## config.mk

```make
export PLATFORM = asap7
export DESIGN_NAME = ball_engine
export DESIGN_NICKNAME = d
export VERILOG_FILES = /design/src/rtl/pong_pkg.sv /design/src/rtl/ball_collide.sv /design/src/rtl/ball_engine.sv
export SDC_FILE = /design/constraint.sdc
export NUM_CORES = 1
export LEC_CHECK = 0
export BUFFER_PORTS_ARGS = -buffer_cell BUFx2_ASAP7_75t_R
export CORE_MARGIN = 2
export CORE_UTILIZATION = 35
export CORNER = BC
export DETAILED_ROUTE_END_ITERATION = 16
export PLACE_DENSITY_LB_ADDON = 0.3
export SKIP_CTS_REPAIR_TIMING = 1
export SKIP_LAST_GASP = 1
export SYNTH_ARGS = -nofsm -noshare
export SYNTH_HDL_FRONTEND = slang
export SYNTH_HIERARCHICAL = 1
export SYNTH_MINIMUM_KEEP_SIZE = 0
export SYNTH_SLANG_ARGS = --single-unit
```

## constraint.sdc

```tcl
# times in ps, capacitances in fF
create_clock -name clk -period 503 [get_ports clk]
set_input_delay 50.3 -clock clk [delete_from_list [all_inputs] [get_ports clk]]
set_output_delay 50.3 -clock clk [all_outputs]
set_load 3 [all_outputs]
```

## src/rtl/pong_pkg.sv

```systemverilog
// Shared encodings and play-field defaults for the pong ball engine and its
// neighbours (game-state controller, renderer).
package pong_pkg;

  typedef enum logic [1:0] {
    P1_SERVE = 2'd0,
    P2_SERVE = 2'd1,
    PLAYING  = 2'd2,
    DONE     = 2'd3
  } game_state_e;

  typedef enum logic [1:0] {
    HOLD = 2'd0,
    FLY  = 2'd1,
    OUT  = 2'd2
  } engine_state_e;

  localparam int DEF_TOP_BOUND    = 140;
  localparam int DEF_BOTTOM_BOUND = 340;
  localparam int DEF_LEFT_BOUND   = 150;
  localparam int DEF_RIGHT_BOUND  = 490;
  localparam int DEF_BALL_W       = 5;
  localparam int DEF_PADDLE_H     = 40;

endpackage

```

## src/rtl/ball_collide.sv

```systemverilog
// Combinational ball step: wall clamp/reflection and paddle hit/miss detection
// for one frame, using signed W+2 bit arithmetic so negative steps are exact.
module ball_collide import pong_pkg::*; #(
  parameter int W            = 10,
  parameter int TOP_BOUND    = DEF_TOP_BOUND,
  parameter int BOTTOM_BOUND = DEF_BOTTOM_BOUND,
  parameter int LEFT_BOUND   = DEF_LEFT_BOUND,
  parameter int RIGHT_BOUND  = DEF_RIGHT_BOUND,
  parameter int BALL_W       = DEF_BALL_W,
  parameter int PADDLE_H     = DEF_PADDLE_H
) (
  input  logic [W-1:0] x,
  input  logic [W-1:0] y,
  input  logic [W-1:0] vx,
  input  logic [W-1:0] vy,
  input  logic [W-1:0] p1_y,
  input  logic [W-1:0] p2_y,
  output logic [W-1:0] next_x,
  output logic [W-1:0] next_y,
  output logic [W-1:0] next_vx,
  output logic [W-1:0] next_vy,
  output logic         hit_left,
  output logic         hit_right,
  output logic         miss_left,
  output logic         miss_right
);

  localparam int XW = W + 2;
  localparam logic signed [XW-1:0] TOP   = XW'(TOP_BOUND);
  localparam logic signed [XW-1:0] BOT   = XW'(BOTTOM_BOUND);
  localparam logic signed [XW-1:0] LEFT  = XW'(LEFT_BOUND);
  localparam logic signed [XW-1:0] RIGHT = XW'(RIGHT_BOUND);
  localparam logic signed [XW-1:0] BW    = XW'(BALL_W);
  localparam logic signed [XW-1:0] PH    = XW'(PADDLE_H);

  logic signed [XW-1:0] sx, sy, svx, svy, nx, ny, p1, p2;
  logic signed [XW-1:0] mag_x, mag_y, wy, wvy;
  logic                 cross_l, cross_r, pad1, pad2;

  always_comb begin
    sx    = signed'({2'b00, x});
    sy    = signed'({2'b00, y});
    svx   = signed'({{2{vx[W-1]}}, vx});
    svy   = signed'({{2{vy[W-1]}}, vy});
    p1    = signed'({2'b00, p1_y});
    p2    = signed'({2'b00, p2_y});
    nx    = sx + svx;
    ny    = sy + svy;
    mag_x = svx[XW-1] ? -svx : svx;
    mag_y = svy[XW-1] ? -svy : svy;

    wy  = ny;
    wvy = svy;
    if (ny < TOP) begin
      wy  = TOP;
      wvy = mag_y;
    end else if (ny + BW > BOT) begin
      wy  = BOT - BW;
      wvy = -mag_y;
    end

    // Paddle overlap is judged on the unclamped next y.
    cross_l = (sx >= LEFT) && (nx < LEFT);
    cross_r = (sx + BW <= RIGHT) && (nx + BW > RIGHT);
    pad1    = (ny + BW > p1) && (ny < p1 + PH);
    pad2    = (ny + BW > p2) && (ny < p2 + PH);

    next_x     = nx[W-1:0];
    next_y     = wy[W-1:0];
    next_vx    = vx;
    next_vy    = wvy[W-1:0];
    hit_left   = 1'b0;
    hit_right  = 1'b0;
    miss_left  = 1'b0;
    miss_right = 1'b0;

    if (cross_l) begin
      if (pad1) begin
        hit_left = 1'b1;
        next_x   = LEFT[W-1:0];
        next_vx  = mag_x[W-1:0];
      end else begin
        miss_left = 1'b1;
        next_x    = x;
        next_y    = y;
        next_vx   = '0;
        next_vy   = '0;
      end
    end else if (cross_r) begin
      if (pad2) begin
        hit_right = 1'b1;
        next_x    = (RIGHT - BW) >>> 0;
        next_vx   = (-mag_x) >>> 0;
      end else begin
        miss_right = 1'b1;
        next_x     = x;
        next_y     = y;
        next_vx    = '0;
        next_vy    = '0;
      end
    end
  end

endmodule

```

## src/rtl/ball_engine.sv

```systemverilog
// Pong ball engine: serve/fly/out FSM, frame-tick stepping, rally counting and
// speed escalation. Collision geometry lives in ball_collide.
module ball_engine import pong_pkg::*; #(
  parameter int W              = 10,
  parameter int SPEED_INIT     = 3,
  parameter int SPEED_MAX      = 7,
  parameter int HITS_PER_LEVEL = 4,
  parameter int TOP_BOUND      = DEF_TOP_BOUND,
  parameter int BOTTOM_BOUND   = DEF_BOTTOM_BOUND,
  parameter int LEFT_BOUND     = DEF_LEFT_BOUND,
  parameter int RIGHT_BOUND    = DEF_RIGHT_BOUND,
  parameter int BALL_W         = DEF_BALL_W,
  parameter int PADDLE_H       = DEF_PADDLE_H,
  parameter int SERVE_OFFSET   = 18,
  parameter int RESET_Y        = 238,
  parameter int RW             = 8
) (
  input  logic          clk,
  input  logic          reset,
  input  logic          tick,
  input  logic [1:0]    game_state,
  input  logic          p1u,
  input  logic          p1d,
  input  logic          p2u,
  input  logic          p2d,
  input  logic [W-1:0]  p1_y,
  input  logic [W-1:0]  p2_y,
  output logic [W-1:0]  ball_x,
  output logic [W-1:0]  ball_y,
  output logic [W-1:0]  vel_x,
  output logic [W-1:0]  vel_y,
  output logic [2:0]    speed_level,
  output logic [RW-1:0] rally_cnt,
  output logic          hit_p1,
  output logic          hit_p2,
  output logic          miss_left,
  output logic          miss_right,
  output logic          in_flight,
  output logic [1:0]    engine_state
);

  localparam int HCW = $clog2(HITS_PER_LEVEL + 1);

  engine_state_e state_q, state_d;
  logic [W-1:0]  x_d, y_d, vx_d, vy_d, serve_x, serve_y, mag;
  logic [2:0]    lvl_d;
  logic [RW-1:0] rally_d;
  logic [HCW-1:0] hc_q, hc_d, hc_inc;
  logic          h1_d, h2_d, ml_d, mr_d, serve_p1, up, dn;
  logic [W-1:0]  c_x, c_y, c_vx, c_vy;
  logic          c_hl, c_hr, c_ml, c_mr;

  ball_collide #(
    .W(W), .TOP_BOUND(TOP_BOUND), .BOTTOM_BOUND(BOTTOM_BOUND),
    .LEFT_BOUND(LEFT_BOUND), .RIGHT_BOUND(RIGHT_BOUND),
    .BALL_W(BALL_W), .PADDLE_H(PADDLE_H)
  ) u_collide (
    .x(ball_x), .y(ball_y), .vx(vel_x), .vy(vel_y),
    .p1_y(p1_y), .p2_y(p2_y),
    .next_x(c_x), .next_y(c_y), .next_vx(c_vx), .next_vy(c_vy),
    .hit_left(c_hl), .hit_right(c_hr), .miss_left(c_ml), .miss_right(c_mr)
  );

  assign in_flight    = (state_q == FLY);
  assign engine_state = state_q;

  always_comb begin
    state_d = state_q;
    x_d     = ball_x;
    y_d     = ball_y;
    vx_d    = vel_x;
    vy_d    = vel_y;
    lvl_d   = speed_level;
    rally_d = rally_cnt;
    hc_d    = hc_q;
    hc_inc  = hc_q + 1'b1;
    mag     = '0;
    h1_d    = 1'b0;
    h2_d    = 1'b0;
    ml_d    = 1'b0;
    mr_d    = 1'b0;

    serve_p1 = (game_state == P1_SERVE);
    serve_x  = serve_p1 ? W'(LEFT_BOUND) : W'(RIGHT_BOUND - BALL_W);
    serve_y  = (serve_p1 ? p1_y : p2_y) + W'(SERVE_OFFSET);
    up       = serve_p1 ? ~p1u : ~p2u;
    dn       = serve_p1 ? ~p1d : ~p2d;

    if (tick) begin
      case (game_state)
        P1_SERVE, P2_SERVE: begin
          state_d = HOLD;
          x_d     = serve_x;
          y_d     = serve_y;
          // Entering HOLD from elsewhere only snaps; a held button serves next tick.
          if (state_q != HOLD) begin
            vx_d = '0;
            vy_d = '0;
          end else if (up || dn) begin
            state_d = FLY;
            vx_d    = serve_p1 ? W'(SPEED_INIT) : W'(-SPEED_INIT);
            vy_d    = up ? W'(-SPEED_INIT) : W'(SPEED_INIT);
            lvl_d   = '0;
            rally_d = '0;
            hc_d    = '0;
          end
        end
        PLAYING: begin
          if (state_q == FLY) begin
            x_d  = c_x;
            y_d  = c_y;
            vx_d = c_vx;
            vy_d = c_vy;
            h1_d = c_hl;
            h2_d = c_hr;
            ml_d = c_ml;
            mr_d = c_mr;
            if (c_ml || c_mr) state_d = OUT;
            if (c_hl || c_hr) begin
              if (rally_cnt != '1) rally_d = rally_cnt + 1'b1;
              if (hc_inc >= HCW'(HITS_PER_LEVEL)) begin
                hc_d = '0;
                if (SPEED_INIT + int'(speed_level) < SPEED_MAX) lvl_d = speed_level + 3'd1;
              end else begin
                hc_d = hc_inc;
              end
              // Magnitude always tracks the level; signs come from the reflection.
              mag  = W'(SPEED_INIT) + W'(lvl_d);
              vx_d = c_vx[W-1] ? -mag : mag;
              vy_d = c_vy[W-1] ? -mag : mag;
            end
          end
        end
        default: ;
      endcase
    end
  end

  always_ff @(posedge clk or negedge reset) begin
    if (!reset) begin
      state_q     <= HOLD;
      ball_x      <= W'(LEFT_BOUND);
      ball_y      <= W'(RESET_Y);
      vel_x       <= '0;
      vel_y       <= '0;
      speed_level <= '0;
      rally_cnt   <= '0;
      hc_q        <= '0;
      hit_p1      <= 1'b0;
      hit_p2      <= 1'b0;
      miss_left   <= 1'b0;
      miss_right  <= 1'b0;
    end else begin
      state_q     <= state_d;
      ball_x      <= x_d;
      ball_y      <= y_d;
      vel_x       <= vx_d;
      vel_y       <= vy_d;
      speed_level <= lvl_d;
      rally_cnt   <= rally_d;
      hc_q        <= hc_d;
      hit_p1      <= h1_d;
      hit_p2      <= h2_d;
      miss_left   <= ml_d;
      miss_right  <= mr_d;
    end
  end

endmodule

```

==> results of run 1 <==
## cell type report
class / instances / area share
well taps: 136 / 0.02888
flip-flops and latches: 59 / 0.1629
clock inverters: 3 / 0.001593
tie cells: 59 / 0.01880
multi-input cells: 780 / 0.6535
inverters: 113 / 0.03642
repair buffers: 148 / 0.08601
clock buffers: 13 / 0.01189
## through the flow
stage,worst slack [ps],setup TNS (ps),area (um2)
finish,7.095,0,137.3
global route,-3.583,-4.628,137.3
CTS,-24.58,-387.1,136.2
detailed placement,-20.83,-306.3,134.3
global placement,-19.52,-229.5,134.1
floorplan,-5.352,-18.48,125.8
## cells by family after synthesis
group | share of synthesized area
other | 0.0003560
DFF | 0.1821
xor gates and xnor gates | 0.08925
AOI/OAI and AO/OA | 0.3911
buffers and inverters | 0.09138
adders and majority gates | 0.01305
and+or+nand+nor | 0.2329
## placed cells by master, fill, tap and decap left out, types with 15 or more instances in the layout
| cell | instances |
|---|---|
| AO221x1 | 24 |
| XOR2x2 | 18 |
| OA22x2 | 36 |
| AOI22x1 | 15 |
| OA211x2 | 35 |
| OR4x1 | 18 |
| BUFx3 | 61 |
| NOR2x1 | 27 |
| AND3x1 | 35 |
| OR3x1 | 39 |
| OR2x2 | 35 |
| INVx1 | 109 |
| OA21x2 | 63 |
| NAND2x1 | 50 |
| AOI21x1 | 20 |
| OAI21x1 | 32 |
| DFFASRHQNx1 | 59 |
| BUFx2 | 87 |
| XNOR2x2 | 46 |
| TIEHIx1 | 59 |
| AO21x1 | 106 |
| AND2x2 | 57 |
## layer usage
layer  GRT usage  wire [um]  vias to the layer above
M4       0.02269        321                       68
M7             0          0                        -
M5       0.01228         76                        0
M6             0          0                        0
M3        0.1606       1706                      652
M1             -          -                     3898
M2        0.1838       1375                     5926
## how the worst max path moves through the flow
stage,from,to,cells after the start
final,vel_y[1],ball_y[0],20
after global routing,vel_y[1],ball_y[0],20
after CTS,vel_y[0],ball_y[0],19
after detailed placement,vel_y[0],ball_y[0],19
after global placement,vel_y[0],ball_y[0],19
after floorplan,vel_y[0],vel_x[1],22
## registers in the layout, indices dropped and copies added (netlist names)
name / flops
vel_x: 10
hit_p2: 1
miss_right: 1
vel_y: 10
hit_p1: 1
ball_y: 10
miss_left: 1
ball_x: 10
speed_level: 3
hc_q: 2
engine_state: 2
rally_cnt: 8
==> impl_metrics.tcl, run 1 <==
set metrics [dict create \
    cts_buffers 9 \
    ys_top_cells_by_count "111 x INVx1, 106 x AO21x1, 63 x OA21x2" \
    reg2reg_from "vel_y[1]" \
    slew_viol_final 0 \
    start_util 0.3592 \
    fp.dieArea_um2 516.9 \
    core_um2 342.0 \
    drt_iter0_drc 270 \
    holdWs_ps 21.19 \
    path_buf_inv 3 \
    clkTransAtPathRegs_ps 16 \
    outcome "complete, no violations" \
    max_freq_ghz 2.017 \
    end_kind "register" \
    area_growth_pct 11.76 \
    ant_nets 0 \
    period_needed_ps 495.9 \
    cts_sinks 59 \
    grt_use_total 0.07851 \
    r2r_slack_ps 7 \
    crit_chain "INVx1 > BUFx3 > AO21x1 > OA22x2 > AO222x2 > AOI211x1 > BUFx3 > XNOR2x2 > XNOR2x2 > AO21x1 > OR4x1 > AOI22x1 > AO21x2 > AO221x1 > OAI21x1 > AND2x2 > AO21x1 > OR2x2 > OA211x2 > AO21x1" \
    grt.overflow.total 0 \
    dp.cells 1284 \
    clock_latency_ps 49 \
    critPathMaxFanout 10 \
    ys_top_cells_by_area "DFFASRHQNx1 18%, AO21x1 7.5%, XNOR2x2 6.0%, OA21x2 5.2%, AND2x2 4.3%" \
    cp.required_ps 545 \
    cpPeakStageDelay_ps 46 \
    drc 0 \
    synth_seq_cells 59 \
    worstMarginPinSlew_ps 174.7 \
    vias_per_cell 8.043 \
    grt_max_degree 43 \
    maxCapViolCount 0 \
    tritoncts "built" \
    syn_area_um2 122.9 \
    timing.rr.end "ball_y[0]" \
    synth_flop_cell "DFFASRHQNx1" \
    hold_viol 0 \
    h-tree-depth 3 \
    netlist.area_leader.share 0.1821 \
    cts_buffer_depth 2 \
    async_reset_ff_frac 1.000 \
    seqCellArea_um2 22.37 \
    relSlewSlack 0.4540 \
    die_x_um 22.74 \
    layout.nets 1203 \
    place_congestion 0.5746 \
    die_y_um 22.74 \
    stdcell_count 1311 \
    num_rows 68 \
    start_kind "register" \
    ys_seq_area_frac 0.1821 \
    drt-total-wl_um 3479 \
    grt_pass1_vias 9194 \
    antennaDiodeCount 0 \
    cpMaxStageDelayCell "DFFASRHQNx1" \
    clock_skew_ps 4.110 \
    grt_pass1_wl_um 5171 \
    r2r_cells 20 \
    yosys_warnings 33 \
    min_period_over_period 0.9859 \
    vias 10540 \
    critical_path_arrival_ps 538 \
    dp_hpwl_um 2706 \
    yosysTopAreaCell "DFFASRHQNx1" \
    path_class "reg2reg" \
    final_util 0.4014 \
    multi_input_area_um2 89.73 \
    wire_per_inst_um 2.654 \
    drt-pass1-iter-count 6 \
    critPathMostFrequentCell "AO21x1" \
    rsz0062_at_grt "yes" \
    pin_count 87 \
    avgSynthCellArea_um2 0.1199 \
    drive_above_1_share 0.4315 \
    setup_viol 0 \
    hold_path.class "in2async" \
    io_buffers 86 \
    fill_cells 1764 \
    synthDistinctLibCells 51 \
    root_buffer "BUFx4" \
    synthCells 1025 \
    synth_most_common_cell "INVx1" \
    crit_family "compound AO/OA/AOI/OAI gates" \
]
Power of run 1 is left out: the tool's default activity adds up to more than one toggle a clock period on the data nets, which glitch-free logic cannot reach.
==> inputs of run 2 (changes only) <==
- clock period: 503 -> 580 ps (I/O delays scaled with it)
==> impl_metrics.tcl, run 2 (same netlist as run 1, synthesis figures left out) <==
set metrics [dict create \
    grt_max_degree 60 \
    path_class "reg2reg" \
    relSlewSlack 0.2336 \
    fin_area_um2 133.4 \
    hold_path.class "reg2reg" \
    drt_iter0_drc 265 \
    core_um2 342.0 \
    layout.nets 1161 \
    drc 0 \
    cts_sinks 59 \
    antennaDiodeCount 0 \
    placed_cell_area_um2 131.3 \
    setup_viol 0 \
    ant_nets 0 \
    end_kind "register" \
    clock_skew_ps 3.166 \
    final_cell_mix "111 x INVx1, 106 x AO21x1, 86 x BUFx2, 63 x OA21x2, 60 x AND2x2" \
    place_ws_ps 30.87 \
    die_x_um 22.74 \
    maxCapViolCount 0 \
    worstMarginPinSlew_ps 245.3 \
    fin_ws_ps 23.31 \
    fin_setup_tns_ps 0 \
    min_period_over_period 0.9598 \
    pin_count 87 \
    drt-total-wl_um 3418 \
    start_kind "register" \
    max_freq_ghz 1.796 \
    h-tree-depth 3 \
    grt_pass1_vias 9087 \
    wire_per_inst_um 2.693 \
    dp_hpwl_um 2651 \
    vias_per_cell 8.194 \
    root_buffer "BUFx4" \
    hold_viol 0 \
    drt-pass1-iter-count 4 \
    rsz0062_at_grt "no" \
    io_buffers 86 \
    cts_buffers 9 \
    cts_buffer_depth 2 \
    num_rows 68 \
    period_needed_ps 556.7 \
    cp.required_ps 613 \
    grt_pass1_wl_um 5169 \
    layout_commonest_cell "INVx1" \
    outcome "complete, no violations" \
    drive_above_1_share 0.4034 \
    vias 10400 \
    critPathMaxFanout 21 \
    place_congestion 0.5742 \
    clock_latency_ps 48 \
    fp.dieArea_um2 516.9 \
    die_y_um 22.74 \
    grt_use_total 0.07787 \
    tritoncts "built" \
    holdWs_ps 38.80 \
    clkTransAtPathRegs_ps 17 \
    slew_viol_final 0 \
    area_growth_pct 8.569 \
    critical_path_arrival_ps 590 \
    start_util 0.3592 \
    grt.overflow.total 0 \
]
[run 2: cell types whose count changed in the layout (fill, tap and decap cells not counted), sizes merged]
| cell | before | now |
|---|---|---|
| BUF | 161 | 120 |
| INV | 116 | 115 |
[run 2: through the flow]
step / instances / util
final: 1269 / 0.3899
after global routing: 1269 / 0.3899
after CTS: 1269 / 0.3899
after detailed placement: 1253 / 0.3838
after global placement: 1252 / 0.3831
after floorplan: 1083 / -
[run 2: routing by layer]
metal / vias to the layer above / GRT usage / wire (um) / share of wire
M1: 3815 / - / - / -
M2: 5862 / 0.1818 / 1322 / 0.39
M3: 656 / 0.1603 / 1684 / 0.49
M4: 65 / 0.02126 / 332 / 0.097
M5: 0 / 0.01259 / 79 / 0.023
M6: 0 / 0 / 0 / 0
M7: - / 0 / 0 / 0
[run 2: final timing paths]
kind,endpoint,slack [ps],startpoint,depth (start not counted)
setup / recovery,rally_cnt[4],23,vel_y[0],18
hold / removal,vel_x[2],39,vel_x[2],1
setup reg to reg,rally_cnt[4],23,vel_y[0],18
hold reg to reg,vel_x[2],39,vel_x[2],1
min in group asynchronous,vel_x[5],46,reset,1
max in group asynchronous,ball_y[3],431,reset,1
[run 2: worst max-delay path, stage by stage (launching register included)]
cell,delay (ps)
DFFASRHQNx1,46
INVx1,16
BUFx3,23
AO21x2,24
OA22x2,28
AO21x1,39
AOI211x1,32
AND3x1,46
XNOR2x2,36
OA22x2,20
OA211x2,28
AOI22x1,15
AND3x4,31
NOR2x1,32
AND3x1,24
AOI21x1,16
AND4x2,38
AO21x1,17
AND3x2,20
[run 2: final cells by class]
cell class	instances	area [um2]
fill	1794	208.7
multi-input combinational	780	89.22
sequential	59	22.37
timing repair buffer	106	8.165
inverter	113	4.972
tap	136	3.966
tie	59	2.581
clock buffer	14	1.968
clock inverter	2	0.1458
Power of run 2 is left out for the same reason.
